**src/rtl/memio_pkg.sv**
```systemverilog
// memio_pkg: shared types and address decode for the memory-IO controller.
// Region/state enums, region base/mask constants, decode_region() helper.
package memio_pkg;

    typedef enum logic [1:0] {
        REG_NONE,
        REG_ROM,
        REG_RAM,
        REG_GPIO
    } region_e;

    typedef enum logic [1:0] {
        ST_IDLE,
        ST_ACCESS,
        ST_DONE
    } state_e;

    localparam logic [31:0] ROM_BASE    = 32'h0000_0000;
    localparam logic [31:0] RAM_BASE    = 32'h0000_2000;
    localparam logic [31:0] REGION_MASK = 32'hFFFF_E000;

    // GPIO window holds two registers per bank (out latch, sync input);
    // offsets past the last bank fall through to unmapped.
    function automatic region_e decode_region(
        input logic [31:0] addr,
        input logic [31:0] gpio_base,
        input int unsigned banks
    );
        if ((addr & REGION_MASK) == ROM_BASE)
            return REG_ROM;
        if ((addr & REGION_MASK) == RAM_BASE)
            return REG_RAM;
        if (addr >= gpio_base && (addr - gpio_base) < 32'(2 * banks))
            return REG_GPIO;
        return REG_NONE;
    endfunction

endpackage

```
**src/rtl/memio_gpio_bank.sv**
```systemverilog
// memio_gpio_bank: one IO bank - output latch, 2-flop input sync, read mux.
// Ports: we_i/wdata_i load the latch; pin_i raw pins; rd_in_i picks input reg.
module memio_gpio_bank
    import memio_pkg::*;
#(
    parameter int unsigned       DATA_W    = 8,
    parameter logic [DATA_W-1:0] RESET_VAL = '0
) (
    input  logic              clk,
    input  logic              reset,
    input  logic              we_i,
    input  logic [DATA_W-1:0] wdata_i,
    input  logic [DATA_W-1:0] pin_i,
    input  logic              rd_in_i,
    output logic [DATA_W-1:0] out_o,
    output logic [DATA_W-1:0] rdata_o
);

    logic [DATA_W-1:0] out_q;
    logic [DATA_W-1:0] out_d;
    logic [DATA_W-1:0] sync1_q;
    logic [DATA_W-1:0] sync2_q;

    assign out_d = we_i ? wdata_i : out_q;

    always_ff @(posedge clk) begin
        if (reset) begin
            out_q   <= RESET_VAL;
            sync1_q <= '0;
            sync2_q <= '0;
        end else begin
            out_q   <= out_d;
            sync1_q <= pin_i;
            sync2_q <= sync1_q;
        end
    end

    assign out_o   = out_q;
    assign rdata_o = rd_in_i ? sync2_q : out_q;

endmodule

```
**src/rtl/memio_ctrl.sv**
```systemverilog
// memio_ctrl: clocked ROM/RAM/GPIO decoder with per-region wait states.
// Ports: cpu_* core handshake, mem_*/cs_n external bus, gpio_in/gpio_out banks.
// Build option MEMIO_BUS_ERR_EN adds bus_err, pulsed with cpu_ready on errors.
module memio_ctrl
    import memio_pkg::*;
#(
    parameter int unsigned       DATA_W     = 8,
    parameter int unsigned       ADDR_W     = 16,
    parameter int unsigned       GPIO_BANKS = 2,
    parameter int unsigned       ROM_WAIT   = 1,
    parameter int unsigned       RAM_WAIT   = 1,
    parameter logic [ADDR_W-1:0] GPIO_BASE  = 16'hF000,
    parameter logic [DATA_W-1:0] GPIO_RESET = '0
) (
    input  logic                         clk,
    input  logic                         reset,
    input  logic                         cpu_rd,
    input  logic                         cpu_wr,
    input  logic [ADDR_W-1:0]            cpu_addr,
    input  logic [DATA_W-1:0]            cpu_wdata,
    output logic [DATA_W-1:0]            cpu_rdata,
    output logic                         cpu_ready,
    output logic [ADDR_W-1:0]            mem_addr,
    output logic [DATA_W-1:0]            mem_wdata,
    input  logic [DATA_W-1:0]            mem_rdata,
    output logic                         mem_oe,
    output logic                         rom_cs_n,
    output logic                         ram_cs_n,
    output logic                         mem_we_n,
    input  logic [GPIO_BANKS*DATA_W-1:0] gpio_in,
    output logic [GPIO_BANKS*DATA_W-1:0] gpio_out
`ifdef MEMIO_BUS_ERR_EN
    ,
    output logic                         bus_err
`endif
);

    state_e            state_q;
    logic [3:0]        cnt_q;
    logic              ready_q;
    logic [DATA_W-1:0] rdata_q;
    logic [ADDR_W-1:0] maddr_q;
    logic [DATA_W-1:0] mwdata_q;
    logic              oe_q;
    logic              rom_cs_q;
    logic              ram_cs_q;
    logic              we_n_q;

    logic [31:0]       addr32;
    logic [31:0]       base32;
    logic [3:0]        goff;
    logic [2:0]        gidx;
    region_e           region;
    logic              accept;
    logic [DATA_W-1:0] gpio_rd;
    logic [DATA_W-1:0] bank_rdata [GPIO_BANKS];

    assign addr32 = 32'(cpu_addr);
    assign base32 = 32'(GPIO_BASE);
    assign goff   = 4'(addr32 - base32);
    assign gidx   = goff[3:1];
    assign region = decode_region(addr32, base32, GPIO_BANKS);
    assign accept = (state_q == ST_IDLE) && (cpu_rd ^ cpu_wr);

    // Even offsets are the out latch, odd offsets the read-only input.
    for (genvar k = 0; k < GPIO_BANKS; k++) begin : g_bank
        logic we;
        assign we = accept && cpu_wr && (region == REG_GPIO)
                    && !goff[0] && (gidx == 3'(k));
        memio_gpio_bank #(
            .DATA_W    (DATA_W),
            .RESET_VAL (GPIO_RESET)
        ) u_bank (
            .clk     (clk),
            .reset   (reset),
            .we_i    (we),
            .wdata_i (cpu_wdata),
            .pin_i   (gpio_in[k*DATA_W +: DATA_W]),
            .rd_in_i (goff[0]),
            .out_o   (gpio_out[k*DATA_W +: DATA_W]),
            .rdata_o (bank_rdata[k])
        );
    end

    always_comb begin
        gpio_rd = '0;
        for (int k = 0; k < GPIO_BANKS; k++)
            if (gidx == 3'(k))
                gpio_rd = bank_rdata[k];
    end

`ifdef MEMIO_BUS_ERR_EN
    logic err_q;
    logic bus_err_q;
    assign bus_err = bus_err_q;
`endif

    always_ff @(posedge clk) begin
        if (reset) begin
            state_q  <= ST_IDLE;
            cnt_q    <= '0;
            ready_q  <= 1'b0;
            rdata_q  <= '0;
            maddr_q  <= '0;
            mwdata_q <= '0;
            oe_q     <= 1'b0;
            rom_cs_q <= 1'b1;
            ram_cs_q <= 1'b1;
            we_n_q   <= 1'b1;
`ifdef MEMIO_BUS_ERR_EN
            err_q     <= 1'b0;
            bus_err_q <= 1'b0;
`endif
        end else begin
            unique case (state_q)
                ST_IDLE: begin
                    ready_q <= 1'b0;
                    if (accept) begin
                        maddr_q  <= cpu_addr;
                        mwdata_q <= cpu_wdata;
                        unique case (region)
                            REG_ROM: begin
                                cnt_q    <= 4'(ROM_WAIT);
                                rom_cs_q <= 1'b0;
                                state_q  <= ST_ACCESS;
                            end
                            REG_RAM: begin
                                cnt_q    <= 4'(RAM_WAIT);
                                ram_cs_q <= 1'b0;
                                we_n_q   <= ~cpu_wr;
                                oe_q     <= cpu_wr;
                                state_q  <= ST_ACCESS;
                            end
                            default: begin
                                rdata_q <= (region == REG_GPIO && cpu_rd)
                                           ? gpio_rd : '0;
                                ready_q <= 1'b1;
                                state_q <= ST_DONE;
                            end
                        endcase
`ifdef MEMIO_BUS_ERR_EN
                        err_q     <= (region == REG_NONE)
                                     || (region == REG_ROM && cpu_wr);
                        bus_err_q <= (region == REG_NONE);
`endif
                    end
`ifdef MEMIO_BUS_ERR_EN
                    // Collision completes as an error without touching the bus.
                    else if (cpu_rd && cpu_wr) begin
                        rdata_q   <= '0;
                        ready_q   <= 1'b1;
                        bus_err_q <= 1'b1;
                        state_q   <= ST_DONE;
                    end
`endif
                end
                ST_ACCESS: begin
                    if (cnt_q == 4'd0) begin
                        rdata_q  <= mem_rdata;
                        rom_cs_q <= 1'b1;
                        ram_cs_q <= 1'b1;
                        we_n_q   <= 1'b1;
                        oe_q     <= 1'b0;
                        ready_q  <= 1'b1;
                        state_q  <= ST_DONE;
`ifdef MEMIO_BUS_ERR_EN
                        bus_err_q <= err_q;
`endif
                    end else begin
                        cnt_q <= cnt_q - 4'd1;
                    end
                end
                ST_DONE: begin
                    ready_q <= 1'b0;
                    state_q <= ST_IDLE;
`ifdef MEMIO_BUS_ERR_EN
                    bus_err_q <= 1'b0;
`endif
                end
                default: state_q <= ST_IDLE;
            endcase
        end
    end

    assign cpu_ready = ready_q;
    assign cpu_rdata = rdata_q;
    assign mem_addr  = maddr_q;
    assign mem_wdata = mwdata_q;
    assign mem_oe    = oe_q;
    assign rom_cs_n  = rom_cs_q;
    assign ram_cs_n  = ram_cs_q;
    assign mem_we_n  = we_n_q;

endmodule

```
**config.mk**
```make
export PLATFORM = ihp-sg13g2
export DESIGN_NAME = memio_ctrl
export DESIGN_NICKNAME = d
export VERILOG_FILES = /design/src/rtl/memio_pkg.sv /design/src/rtl/memio_gpio_bank.sv /design/src/rtl/memio_ctrl.sv
export SDC_FILE = /design/constraint.sdc
export NUM_CORES = 1
export LEC_CHECK = 0
export ABC_AREA = 1
export BUFFER_PORTS_ARGS = -buffer_cell sg13g2_buf_2
export CORE_ASPECT_RATIO = 1.75
export CORE_UTILIZATION = 49
export CTS_CLUSTER_DIAMETER = 60
export DETAILED_ROUTE_END_ITERATION = 10
export GPL_TIMING_DRIVEN = 0
export PLACE_DENSITY = 0.78
export REMOVE_ABC_BUFFERS = 1
export SETUP_SLACK_MARGIN = 0.4
export SYNTH_ARGS = -nofsm -noshare
export SYNTH_HDL_FRONTEND = slang
export SYNTH_SLANG_ARGS = --single-unit
```
**constraint.sdc**
```tcl
create_clock -name clk -period 1 [get_ports clk]
set_input_delay 0.1 -clock clk [delete_from_list [all_inputs] [get_ports clk]]
set_output_delay 0.1 -clock clk [all_outputs]
set_load 0.02 [all_outputs]
```
# Yosys cells after proc, flatten, opt, wreduce, memory -nomap -nowiden
# Cells that the tools add are included.
# word_totals
ff_bits	91
word_cells	105
in_bits	52
out_inout_bits	53
# op_classes
mux	46
n_bitwise	2
reduce_logical	23
eq_ne	14
n_lt_le_gt_ge	2
n_addsub	2
# op_table
op	count
$mux 8	8
$logic_not 32->1	1
$lt 32x3->1 const B	1
$mux 1	18
$mux 2	9
$sub 16x16->17 const B	1
$ge 16x16->1 const B	1
$pmux 8 s2	1
$reduce_and 4->1	4
$mux 4	3
$ne 2x2->1 const B	5
$logic_and 1x1->1	8
$pmux 1 s2	4
$pmux 4 s2	1
$eq 2x2->1 const B	3
$eq 3x1->1 const B	2
$reduce_and 2->1	3
$eq 2x1->1 const B	2
$logic_not 4->1	1
$ne 2x1->1 const B	2
$pmux 2 s2	1
$sub 4x1->4 const B	1
$logic_not 3->1	1
$pmux 1 s3	1
7 further kinds	7

# Logic depth before layout (Yosys ltp)
# Gate-level depths: netlist of the first run.
# depth
word_depth	15
depth_mapped	9
mapped_depth_nobuf	9

# Cells and area by module
# Synthesis of the first run repeated with hierarchy kept, for this count alone.
# hier_totals
cells_unflattened	515
hier_area_um2	8228.3
# by_module_without_submodules
module	instances	cells_per_inst	area_per_inst_um2	seq_area_each_um2
memio_gpio_bank	2	111	2057.5	1175.7
memio_ctrl	1	293	4113.2	2106.5

# Worst setup path after synthesis of the first run
# Ideal clock, no wire load.
# synth_path
path_kind	flip-flop to flip-flop
start	register cnt_q[0]
end	register rdata_q[7] (netlist: cpu_rdata[7])
path_buffers	1
arrival_ns	0.898
setup_time_ns	0.119
path_slack_ns	-0.017
synth_period_minus_slack_ns	1.017
path_stages_with_launch	10
cell_sequence	dfrbpq_1 -> nor2_2 -> nand3_1 -> nand2_2 -> nand2_2 -> nor2b_2 -> buf_8 -> nand2_2 -> nor2_2 -> nor2_1
# synth_between
elab_chain_len	3
# synth_lines
item	line	text
from (decl)	memio_ctrl.sv:39	logic [3:0] cnt_q;
from (signal assigned)	memio_ctrl.sv:123	cnt_q <= 4'(ROM_WAIT);
from (signal assigned)	memio_ctrl.sv:128	cnt_q <= 4'(RAM_WAIT);
from (signal assigned)	memio_ctrl.sv:170	cnt_q <= cnt_q - 4'd1;
$logic_not 4->1	memio_ctrl.sv:158	if (cnt_q == 4'd0) begin
$ne 2x2->1 (no line)	--	
$reduce_and 4->1 (no line)	--	
to (signal assigned)	memio_ctrl.sv:135	rdata_q <= (region == REG_GPIO && cpu_rd)
to (signal assigned)	memio_ctrl.sv:159	rdata_q <= mem_rdata;
to (decl)	memio_ctrl.sv:41	logic [DATA_W-1:0] rdata_q;
# No other way between the ends.
# A chain may end at the register's enable or synchronous reset.

# Final worst setup path of the first run
# layout_path
start	register cnt_q[1]
end	register oe_q (netlist: mem_oe)
# layout_between
elab_chain_len	3
# layout_lines
item	line	text
$logic_not 4->1	memio_ctrl.sv:158	
$ne 2x2->1 (no line)	--	
$reduce_and 4->1 (no line)	--	
to (signal assigned)	memio_ctrl.sv:131	oe_q <= cpu_wr;
to (decl)	memio_ctrl.sv:44	logic oe_q;
# No other way between the ends.

==> results of run 1 <==
## stage by stage
stage,TNS (ns),std cells
CTS,-4.63,774
detailed placement,-26.41,663
global placement,-34.25,630
global route,-17.80,821
finish,-14.40,821
floorplan,-9.91,526
## cells in the mapped netlist (all sizes together)
cell / n
and2: 1
o21ai: 48
nor2: 75
nor3: 19
buf: 22
xnor2: 2
nor2b: 34
nand3: 8
a22oi: 9
tiehi: 1
dfrbpq: 91
nand2: 59
a21oi: 32
nand2b: 3
nand4: 3
inv: 51
## cell type report
type | count | area [µm²] | area share, %
Sequential cell | 91 | 4560 | 34.7
Inverter | 51 | 330 | 2.52
Clock buffer | 17 | 749 | 5.71
Clock inverter | 5 | 27.2 | 0.207
Tie cell | 91 | 660 | 5.03
Timing Repair Buffer | 273 | 4040 | 30.8
Multi-Input combinational cell | 293 | 2750 | 21.0
## worst max-delay path by stage
stage,endpoint,slack (ns),cells after the start
3_5_place_dp,g_bank[0].u_bank.out_o[0],-0.75,10
3_3_place_gp,mem_addr[10],-1.10,5
2_1_floorplan,mem_addr[0],-0.58,5
5_1_grt,g_bank[0].u_bank.out_o[7],-0.45,12
6_report,mem_oe,-0.41,10
4_1_cts,g_bank[1].u_bank.out_o[7],-0.16,9
## worst max-delay path, stage by stage (launching register included)
cell	delay [ns]
sg13g2_dfrbpq_2	0.19
sg13g2_nor2_2	0.09
sg13g2_nand3_1	0.14
sg13g2_buf_1	0.11
sg13g2_buf_1	0.08
sg13g2_buf_1	0.08
sg13g2_buf_2	0.09
sg13g2_a21oi_2	0.09
sg13g2_nand4_1	0.27
sg13g2_nand2_1	0.09
sg13g2_nor2b_1	0.06
## repair_timing
action,4_1_cts,5_1_grt
hold buffers,29,0
hold endpoints to repair,32,0
setup buffers,60,47
gates resized for setup,175,103
endpoints found under the setup margin,118,121
pin swaps,22,33
## power breakdown
part | total (W) | internal [W] | switching [W]
Sequential | 0.00536 | 0.00524 | 0.000121
Combinational | 0.00183 | 0.00102 | 0.000806
Clock | 0.00364 | 0.00241 | 0.00122
## routing by layer
metal / GRT usage (%) / up-vias / routed length (µm) / part of all wire (%)
Metal5: 0 / - / 56 / 0.20
Metal4: 2.61 / 16 / 4780 / 17
Metal2: 30.7 / 2348 / 13500 / 49
Metal1: - / 2164 / - / -
Metal3: 13.0 / 513 / 9330 / 34
## sequential cells by signal, indices dropped and copies added, names as in the netlist
signal	cells
mem_we_n	1
g_bank.u_bank.sync1_q	16
g_bank.u_bank.out_o	16
mem_wdata	8
cnt_q	4
cpu_ready	1
rom_cs_n	1
g_bank.u_bank.sync2_q	16
ram_cs_n	1
mem_oe	1
state_q	2
cpu_rdata	8
mem_addr	16
## cell families (layout without fill, tap and decap cells)
kind of cell	after synthesis	count (layout)	synth area share (%)
other	1	91	0.0978
AO/OA/AOI/OAI	89	89	11.1
XOR/XNOR	2	2	0.391
buffers and inverters	73	346	6.26
AND/OR/NAND/NOR	202	202	22.1
flip-flops	91	91	60.0
==> metrics.txt, run 1 <==
# TYPE chip_impl_metric gauge
chip_impl_info{name="rsz0062_at_grt",value="yes"} 1
chip_impl_info{name="layout_commonest_cell",value="sg13g2_tiehi"} 1
chip_impl_metric{name="reg2regPathDepth",unit=""} 10
chip_impl_metric{name="slew_violations",unit=""} 0
chip_impl_metric{name="io_pins",unit=""} 105
chip_impl_metric{name="synthCells",unit=""} 458
chip_impl_metric{name="tapCellCount",unit=""} 0
chip_impl_metric{name="layout.core_utilization",unit="%"} 89.2
chip_impl_metric{name="postSynthAreaPerCell",unit="µm²"} 16.2
chip_impl_metric{name="areaGrowthSynthToFinish",unit="%"} 76.7
chip_impl_info{name="timing.setup.critical_path_class",value="register to register"} 1
chip_impl_metric{name="avgViaCountPerCell",unit=""} 6.14
chip_impl_metric{name="drcViolationCount",unit=""} 0
chip_impl_metric{name="min_period_over_period",unit="%"} 141
chip_impl_info{name="worstSetupStartpoint",value="cnt_q[1]"} 1
chip_impl_metric{name="filler_cell_count",unit=""} 347
chip_impl_info{name="whs_endpoint",value="g_bank[1].u_bank.out_o[7]"} 1
chip_impl_metric{name="drt.antenna.violating_nets",unit=""} 0
chip_impl_metric{name="drt_first_pass_iters",unit=""} 5
chip_impl_metric{name="setup_viol",unit=""} 59
chip_impl_metric{name="cp.arrival",unit="ns"} 1.60
chip_impl_metric{name="total_nets_final",unit=""} 870
chip_impl_info{name="worst_setup_path_end_kind",value="register"} 1
chip_impl_metric{name="placed_area",unit="µm²"} 9070
chip_impl_metric{name="global_route.overflow_total",unit=""} 0
chip_impl_info{name="r2r-end",value="mem_oe"} 1
chip_impl_metric{name="detail_route.wirelength",unit="µm"} 27700
chip_impl_metric{name="portBuffers",unit=""} 104
chip_impl_metric{name="num_vias",unit=""} 5041
chip_impl_info{name="synth.largest_area_cell",value="sg13g2_dfrbpq_1"} 1
chip_impl_metric{name="final_period_minus_worst_setup_slack",unit="ns"} 1.41
chip_impl_metric{name="cts_num_sinks",unit=""} 91
chip_impl_info{name="hold_path.class",value="input port to register"} 1
chip_impl_metric{name="p_leak",unit="nW"} 277
chip_impl_info{name="clock_tree_from_tritoncts",value="built"} 1
chip_impl_metric{name="initial_core_util",unit="%"} 50.5
chip_impl_metric{name="vdd_ir_drop_max",unit="µV"} 11300
chip_impl_metric{name="post-place-ws",unit="ns"} -0.748
chip_impl_metric{name="grt_start_max_net_pins",unit=""} 17
chip_impl_metric{name="max_cap_check_violation_count",unit=""} 0
chip_impl_metric{name="grt_usage",unit="%"} 11.1
chip_impl_metric{name="yosys_warnings",unit=""} 1
chip_impl_metric{name="clock_path_buffers",unit=""} 2
chip_impl_info{name="failed_checks",value="max-fanout violations, negative setup slack"} 1
chip_impl_metric{name="dieArea",unit="µm²"} 25300
chip_impl_metric{name="worst_slack",unit="ns"} -0.412
chip_impl_metric{name="place_congestion",unit=""} 0.502
chip_impl_metric{name="fp-row-count",unit=""} 42
chip_impl_metric{name="critPathMaxFanout",unit=""} 2
chip_impl_metric{name="grt_pass1_wl",unit="µm"} 29700
chip_impl_metric{name="worstMarginPinSlew",unit="ns"} 0.642
chip_impl_info{name="hold_start",value="cpu_wdata[7]"} 1
chip_impl_info{name="critical_path.reg2reg.startpoint",value="cnt_q[1]"} 1
chip_impl_metric{name="antenna_found_initial",unit=""} 0
chip_impl_metric{name="powerDensity",unit="nW/µm²"} 825
chip_impl_info{name="start_kind",value="register"} 1
chip_impl_metric{name="max-slew-margin-rel",unit="%"} 74.4
chip_impl_metric{name="synth_top_cell_area_share",unit="%"} 60.0
chip_impl_metric{name="max_clock_freq",unit="MHz"} 708
chip_impl_metric{name="worst-endpoint-required",unit="ns"} 1.19
chip_impl_metric{name="hold-worst-slack",unit="ns"} 0.0223
chip_impl_info{name="status",value="finished, violations left"} 1
chip_impl_info{name="root_cell_of_the_clock_tree",value="sg13g2_buf_8"} 1
chip_impl_metric{name="post-route-cell-area",unit="µm²"} 13100
chip_impl_metric{name="die_w",unit="µm"} 128
chip_impl_metric{name="core-area",unit="µm²"} 14700
chip_impl_metric{name="detailedRoute.firstIterationViolations",unit=""} 696
chip_impl_metric{name="synth.cell_area",unit="µm²"} 7420
chip_impl_metric{name="drv_fanout",unit=""} 1
chip_impl_metric{name="ctsHtreeMaxLevel",unit=""} 4
chip_impl_metric{name="numCtsBuffers",unit=""} 17
chip_impl_metric{name="total_power_draw",unit="W"} 0.0108
chip_impl_metric{name="timing.final.hold_violations",unit=""} 0
chip_impl_metric{name="place.detailed.hpwl",unit="µm"} 12400
chip_impl_metric{name="final_layout_size_suffix_gt1_share",unit="%"} 37.1
chip_impl_metric{name="min_delay_path_depth",unit=""} 3
chip_impl_metric{name="die_height",unit="µm"} 198
chip_impl_metric{name="clock_skew",unit="ns"} 0.0159
chip_impl_metric{name="clock_latency",unit="ns"} 0.31
chip_impl_metric{name="clk_pin_slew_worst_paths",unit="ns"} 0.03
chip_impl_metric{name="synth.yosys.seq_area_share",unit="%"} 60.0
chip_impl_metric{name="post_synth_num_cell_types",unit=""} 23
chip_impl_info{name="layout_common_cells",value="sg13g2_tiehi (91), sg13g2_buf_1 (87), sg13g2_buf_2 (73)"} 1
chip_impl_metric{name="grt_pass1_vias",unit=""} 4117
chip_impl_metric{name="reg2reg_slack",unit="ns"} -0.41
chip_impl_metric{name="diodes",unit=""} 0
chip_impl_metric{name="synth-seq-cells",unit=""} 91
chip_impl_info{name="yosys-top-cells-area",value="sg13g2_dfrbpq_1 (60%), sg13g2_nor2_1 (6.8%), sg13g2_o21ai_1 (5.9%)"} 1
chip_impl_metric{name="wl_cell",unit="µm"} 33.7
Note: power is estimated with default switching activity, not from simulation.
==> inputs of run 2 (changes only) <==
- CORE_UTILIZATION: 49 -> 50
- PLACE_DENSITY: 0.78 -> 0.77
- clock period: 1 -> 1.4 ns (I/O delays scaled with it)
==> metrics.txt, run 2 (synthesis results as in run 1) <==
# TYPE chip_impl_metric gauge
chip_impl_metric{name="vdd_ir_drop_max",unit="µV"} 7390
chip_impl_metric{name="worst-endpoint-required",unit="ns"} 1.57
chip_impl_metric{name="die_w",unit="µm"} 127
chip_impl_metric{name="hold-worst-slack",unit="ns"} 0.0293
chip_impl_info{name="hold_path.class",value="input port to register"} 1
chip_impl_metric{name="grt_start_max_net_pins",unit=""} 17
chip_impl_metric{name="numCtsBuffers",unit=""} 17
chip_impl_metric{name="avgViaCountPerCell",unit=""} 5.24
chip_impl_metric{name="clk_pin_slew_worst_paths",unit="ns"} 0.03
chip_impl_metric{name="grt_pass1_wl",unit="µm"} 26000
chip_impl_metric{name="worst_slack",unit="ns"} 0.248
chip_impl_metric{name="clock_latency",unit="ns"} 0.30
chip_impl_metric{name="metal2Wirelength",unit="µm"} 10200
chip_impl_metric{name="drcViolationCount",unit=""} 0
chip_impl_metric{name="setup_total_negative_slack",unit="ns"} 0
chip_impl_metric{name="timing.final.hold_violations",unit=""} 0
chip_impl_metric{name="detail_route.wirelength",unit="µm"} 17900
chip_impl_metric{name="powerDensity",unit="nW/µm²"} 637
chip_impl_info{name="critical_path.reg2reg.startpoint",value="state_q[0]"} 1
chip_impl_metric{name="diodes",unit=""} 0
chip_impl_metric{name="setup_viol",unit=""} 0
chip_impl_metric{name="detailedRoute.firstIterationViolations",unit=""} 222
chip_impl_metric{name="cp_slowest_stage_delay",unit="ns"} 0.19
chip_impl_metric{name="wl_metal3",unit="µm"} 6520
chip_impl_metric{name="die_height",unit="µm"} 196
chip_impl_info{name="layout_common_cells",value="sg13g2_buf_2 (119), sg13g2_tiehi (91), sg13g2_dfrbpq_1 (88)"} 1
chip_impl_info{name="rsz0062_at_grt",value="yes"} 1
chip_impl_metric{name="slew_violations",unit=""} 0
chip_impl_metric{name="max-slew-margin-rel",unit="%"} 76.9
chip_impl_metric{name="place.detailed.hpwl",unit="µm"} 12300
chip_impl_metric{name="core-area",unit="µm²"} 14600
chip_impl_metric{name="grt_usage",unit="%"} 9.68
chip_impl_metric{name="fp-row-count",unit=""} 42
chip_impl_info{name="failed_checks",value="max-fanout violations"} 1
chip_impl_metric{name="portBuffers",unit=""} 104
chip_impl_info{name="clock_tree_from_tritoncts",value="built"} 1
chip_impl_metric{name="antenna_found_initial",unit=""} 0
chip_impl_info{name="timing.setup.critical_path_class",value="register to register"} 1
chip_impl_metric{name="drv_fanout",unit=""} 1
chip_impl_metric{name="metal4WireLength",unit="µm"} 1210
chip_impl_info{name="start_kind",value="register"} 1
chip_impl_info{name="root_cell_of_the_clock_tree",value="sg13g2_buf_8"} 1
chip_impl_metric{name="cts_num_sinks",unit=""} 91
chip_impl_metric{name="clock_skew",unit="ns"} 0.00532
chip_impl_metric{name="ctsHtreeMaxLevel",unit=""} 4
chip_impl_metric{name="initial_core_util",unit="%"} 51.0
chip_impl_metric{name="dieArea",unit="µm²"} 24900
chip_impl_metric{name="worstMarginPinSlew",unit="ns"} 0.579
chip_impl_info{name="crit_chain",value="buf_8 > nor2_2 > nand4_1 > inv_1 > buf_2 > nand3_1 > buf_8 > nor2_2 > nor3_1"} 1
chip_impl_info{name="worst_setup_path_end_kind",value="register"} 1
chip_impl_metric{name="fin_cells",unit=""} 738
chip_impl_metric{name="p_leak",unit="nW"} 313
chip_impl_metric{name="min_period_over_period",unit="%"} 82.3
chip_impl_metric{name="num_vias",unit=""} 3870
chip_impl_metric{name="final_period_minus_worst_setup_slack",unit="ns"} 1.15
chip_impl_info{name="status",value="finished, violations left"} 1
chip_impl_info{name="hold_start",value="reset"} 1
chip_impl_metric{name="drt_first_pass_iters",unit=""} 5
chip_impl_metric{name="total_nets_final",unit=""} 787
chip_impl_metric{name="wl_cell",unit="µm"} 24.3
chip_impl_metric{name="post-place-cells",unit=""} 661
chip_impl_metric{name="clock_path_buffers",unit=""} 2
chip_impl_metric{name="max_clock_freq",unit="MHz"} 868
chip_impl_metric{name="global_route.overflow_total",unit=""} 0
chip_impl_info{name="worstSetupStartpoint",value="state_q[0]"} 1
chip_impl_metric{name="place_congestion",unit=""} 0.521
chip_impl_metric{name="cp.arrival",unit="ns"} 1.32
chip_impl_metric{name="critPathMaxFanout",unit=""} 8
chip_impl_metric{name="grt_pass1_vias",unit=""} 3814
chip_impl_metric{name="areaGrowthSynthToFinish",unit="%"} 50.5
chip_impl_metric{name="reg2reg_slack",unit="ns"} 0.25
chip_impl_metric{name="post-place-ws",unit="ns"} -0.205
chip_impl_metric{name="max_cap_check_violation_count",unit=""} 0
chip_impl_metric{name="io_pins",unit=""} 105
chip_impl_metric{name="final_layout_size_suffix_gt1_share",unit="%"} 30.6
chip_impl_metric{name="drt.antenna.violating_nets",unit=""} 0
chip_impl_info{name="layout_commonest_cell",value="sg13g2_buf_2"} 1
chip_impl_info{name="crit_path_top_delay_cell",value="sg13g2_dfrbpq_2"} 1
chip_impl_metric{name="tapCellCount",unit=""} 0
-- run 2: cell count changes in the layout (fill, tap and decap cells not counted), sizes merged --
cell         before  now
buf             261  191
dlygate4sd3      29   16
-- run 2: worst paths after layout --
check | endpoint | cells past startpoint
setup / recovery | g_bank[0].u_bank.out_o[7] | 9
setup reg to reg | g_bank[0].u_bank.out_o[7] | 9
hold reg to reg | g_bank[1].u_bank.sync2_q[0] | 1
hold / removal | cnt_q[3] | 2
-- run 2: report_power, final --
group / total, W / internal [W] / switching [W]
Combinational: 0.000857 / 0.000426 / 0.000431
Clock: 0.00250 / 0.00172 / 0.000785
Sequential: 0.00376 / 0.00371 / 0.0000512
Total: 0.00712 / 0.00586 / 0.00127
-- run 2: timing repair --
action                                  CTS  global route
setup buffers                            27            12
endpoints found under the setup margin   59            59
endpoints found under the hold margin    16             0
cloned                                    0             0
pin swaps                                27            19
hold buffers                             16             0
resized for setup                        82            43
-- run 2: critical path: cells and delay by family, from the launching register on --
kind / cells / cell delay (ns)
buffers and inverters: 4 / 0.42
flip-flops: 1 / 0.19
AND/OR/NAND/NOR: 5 / 0.40
-- run 2: metal layers --
metal | part of all wire, % | track usage (%) | vias to the layer above
Metal3 | 36 | 12.7 | 151
Metal1 | - | - | 2003
Metal4 | 6.7 | 0.922 | 0
Metal5 | 0 | 0 | -
Metal2 | 57 | 26.7 | 1716
-- run 2: layout make-up --
cell class	count	area (µm²)
clock buffer	17	749
clock inverter	5	27.2
fill	587	3380
inverter	51	318
multi-input combinational	293	2680
sequential	91	4460
tie	91	660
timing repair buffer	190	2280
-- run 2: per-stage QoR --
step	power, W	utilization, %	area, µm²
after floorplan	0.00406	-	7890
after detailed placement	0.00433	62.2	9060
after global routing	0.00733	76.8	11200
after CTS	0.00704	74.4	10800
final	0.00712	76.8	11200
after global placement	0.00428	60.7	8830
==> inputs of run 3 (changes only) <==
- clock period: 1.4 -> 1.2 ns (I/O delays scaled with it)
==> metrics.txt, run 3 (synthesis results as in run 1) <==
# TYPE chip_impl_metric gauge
chip_impl_metric{name="placed_area",unit="µm²"} 9060
chip_impl_metric{name="cp.arrival",unit="ns"} 1.37
chip_impl_metric{name="final_period_minus_worst_setup_slack",unit="ns"} 1.20
chip_impl_metric{name="seq_area",unit="µm²"} 4460
chip_impl_metric{name="drt.antenna.violating_nets",unit=""} 0
chip_impl_metric{name="detail_route.wirelength",unit="µm"} 19200
chip_impl_metric{name="detailedRoute.firstIterationViolations",unit=""} 272
chip_impl_metric{name="global_route.overflow_total",unit=""} 0
chip_impl_metric{name="num_vias",unit=""} 4005
chip_impl_info{name="hold_path.class",value="input port to register"} 1
chip_impl_metric{name="worst_slack",unit="ns"} -0.00114
chip_impl_info{name="timing.critical_path.mode_cell",value="sg13g2_buf_8"} 1
chip_impl_info{name="clock_tree_from_tritoncts",value="built"} 1
chip_impl_metric{name="critPathMaxFanout",unit=""} 8
chip_impl_metric{name="areaGrowthSynthToFinish",unit="%"} 54.9
chip_impl_metric{name="cts_num_sinks",unit=""} 91
chip_impl_metric{name="antenna_found_initial",unit=""} 0
chip_impl_metric{name="die_height",unit="µm"} 196
chip_impl_metric{name="p_leak",unit="nW"} 304
chip_impl_metric{name="tapCellCount",unit=""} 0
chip_impl_metric{name="max_clock_freq",unit="MHz"} 833
chip_impl_metric{name="power.sequential.fraction",unit="%"} 51.9
chip_impl_metric{name="pwr-share-clk",unit="%"} 34.6
chip_impl_metric{name="switching_share",unit="%"} 18.0
chip_impl_metric{name="worst-endpoint-required",unit="ns"} 1.37
chip_impl_metric{name="core-area",unit="µm²"} 14600
chip_impl_metric{name="total_nets_final",unit=""} 800
chip_impl_metric{name="numCtsBuffers",unit=""} 17
chip_impl_metric{name="grt_pass1_vias",unit=""} 3903
chip_impl_metric{name="slew_violations",unit=""} 0
chip_impl_metric{name="reg2reg_slack",unit="ns"} -0.001
chip_impl_metric{name="wl_cell",unit="µm"} 25.6
chip_impl_metric{name="ctsHtreeMaxLevel",unit=""} 4
chip_impl_info{name="layout_common_cells",value="sg13g2_buf_2 (117), sg13g2_tiehi (91), sg13g2_dfrbpq_1 (88)"} 1
chip_impl_metric{name="grt_usage",unit="%"} 10.2
chip_impl_metric{name="cp_slowest_stage_delay",unit="ns"} 0.20
chip_impl_info{name="worst_setup_path_end_kind",value="register"} 1
chip_impl_metric{name="setup_viol",unit=""} 2
chip_impl_metric{name="critPathBufInv",unit=""} 4
chip_impl_metric{name="min_period_over_period",unit="%"} 100
chip_impl_info{name="crit_family",value="simple AND/OR/NAND/NOR gates"} 1
chip_impl_metric{name="grt_pass1_wl",unit="µm"} 27500
chip_impl_metric{name="filler_cell_count",unit=""} 553
chip_impl_metric{name="metal2Wirelength",unit="µm"} 10700
chip_impl_metric{name="drcViolationCount",unit=""} 0
chip_impl_metric{name="portBuffers",unit=""} 104
chip_impl_info{name="timing.setup.critical_path_class",value="register to register"} 1
chip_impl_metric{name="io_pins",unit=""} 105
chip_impl_info{name="crit_chain",value="buf_8 > nor2_2 > nand4_1 > inv_2 > buf_8 > nand3_1 > buf_8 > nor2_2 > nor3_2"} 1
chip_impl_info{name="root_cell_of_the_clock_tree",value="sg13g2_buf_8"} 1
chip_impl_info{name="layout_commonest_cell",value="sg13g2_buf_2"} 1
chip_impl_metric{name="post-route-cell-area",unit="µm²"} 11500
chip_impl_metric{name="fp-row-count",unit=""} 42
chip_impl_info{name="rsz0062_at_grt",value="yes"} 1
chip_impl_metric{name="powerDensity",unit="nW/µm²"} 735
chip_impl_metric{name="max_cap_check_violation_count",unit=""} 0
chip_impl_metric{name="clock_skew",unit="ns"} 0.00514
chip_impl_info{name="crit_path_top_delay_cell",value="sg13g2_dfrbpq_2"} 1
chip_impl_metric{name="dieArea",unit="µm²"} 24900
chip_impl_metric{name="die_w",unit="µm"} 127
chip_impl_metric{name="multi_input_comb_area",unit="µm²"} 2680
chip_impl_metric{name="place_congestion",unit=""} 0.521
chip_impl_metric{name="drv_fanout",unit=""} 1
chip_impl_metric{name="metal4WireLength",unit="µm"} 1630
chip_impl_info{name="failed_checks",value="max-fanout violations, negative setup slack"} 1
chip_impl_info{name="start_kind",value="register"} 1
chip_impl_metric{name="clock_latency",unit="ns"} 0.30
chip_impl_metric{name="clk_pin_slew_worst_paths",unit="ns"} 0.03
chip_impl_info{name="status",value="finished, violations left"} 1
chip_impl_metric{name="power.internal",unit="W"} 0.00693
chip_impl_metric{name="clock_path_buffers",unit=""} 2
chip_impl_metric{name="vdd_ir_drop_max",unit="µV"} 6250
chip_impl_info{name="highest-signal-layer",value="Metal4"} 1
chip_impl_metric{name="wl_metal3",unit="µm"} 6920
chip_impl_metric{name="grt_start_max_net_pins",unit=""} 17
chip_impl_metric{name="drt_first_pass_iters",unit=""} 4
chip_impl_metric{name="worstMarginPinSlew",unit="ns"} 0.576
chip_impl_metric{name="switchingPower",unit="W"} 0.00152
chip_impl_metric{name="setup_total_negative_slack",unit="ns"} -0.00126
chip_impl_metric{name="p_comb_share",unit="%"} 13.5
chip_impl_metric{name="place.detailed.hpwl",unit="µm"} 12300
chip_impl_metric{name="initial_core_util",unit="%"} 51.0
chip_impl_metric{name="timing.final.hold_violations",unit=""} 0
chip_impl_metric{name="final_layout_size_suffix_gt1_share",unit="%"} 30.6
chip_impl_metric{name="max-slew-margin-rel",unit="%"} 77.0
chip_impl_metric{name="diodes",unit=""} 0
chip_impl_metric{name="avgViaCountPerCell",unit=""} 5.33
-- run 3: power groups by stage --
stage	clock network (W)	registers, W	logic [W]
after floorplan	0	0.00448	0.000254
after global placement	0	0.00441	0.000579
after detailed placement	0	0.00442	0.000635
after CTS	0.00296	0.00438	0.000934
after global routing	0.00306	0.00440	0.00121
final	0.00292	0.00439	0.00114
-- run 3: cell type report --
| cell class | instances | area share (%) |
|---|---|---|
| Clock buffer | 17 | 6.52 |
| Timing Repair Buffer | 203 | 22.6 |
| Clock inverter | 5 | 0.237 |
| Multi-Input combinational cell | 293 | 23.3 |
| Inverter | 51 | 2.76 |
| Sequential cell | 91 | 38.8 |
| Tie cell | 91 | 5.74 |
-- run 3: tightest hold or removal path, cell delays in order --
cell	delay [ns]
sg13g2_buf_2	0.07
sg13g2_nor2_2	0.05
sg13g2_nor3_1	0.04
-- run 3: path summary, 6_finish.rpt --
kind,startpoint,endpoint,depth (start not counted)
setup / recovery,state_q[0],g_bank[0].u_bank.out_o[7],9
hold / removal,cpu_wdata[1],g_bank[1].u_bank.out_o[1],3
setup reg to reg,state_q[0],g_bank[0].u_bank.out_o[7],9
hold reg to reg,g_bank[1].u_bank.sync1_q[0],g_bank[1].u_bank.sync2_q[0],1
-- run 3: repair_timing --
item,in CTS,in global routing
setup endpoints to repair,67,64
setup buffers,35,14
resized for setup,100,42
pin swaps,32,20
hold buffers,17,2
hold endpoints to repair,17,2
-- run 3: stage by stage --
| step | total power, W | utilization [%] | worst slack, ns | std cells | hold WS, ns |
|---|---|---|---|---|---|
| after floorplan | 0.00474 | - | -0.382 | 526 | 0.173 |
| after global placement | 0.00499 | 60.7 | -0.916 | 630 | 0.247 |
| after detailed placement | 0.00505 | 62.2 | -0.405 | 661 | 0.249 |
| after CTS | 0.00828 | 75.7 | 0.105 | 735 | 0.000615 |
| after global routing | 0.00867 | 79.0 | -0.0731 | 751 | 0.00457 |
| final | 0.00845 | 79.0 | -0.00114 | 751 | 0.0243 |
-- run 3: routing by layer --
metal,GRT usage (%),vias up
Metal1,-,2039
Metal4,0.904,0
Metal3,13.0,188
Metal5,0,-
Metal2,28.5,1778
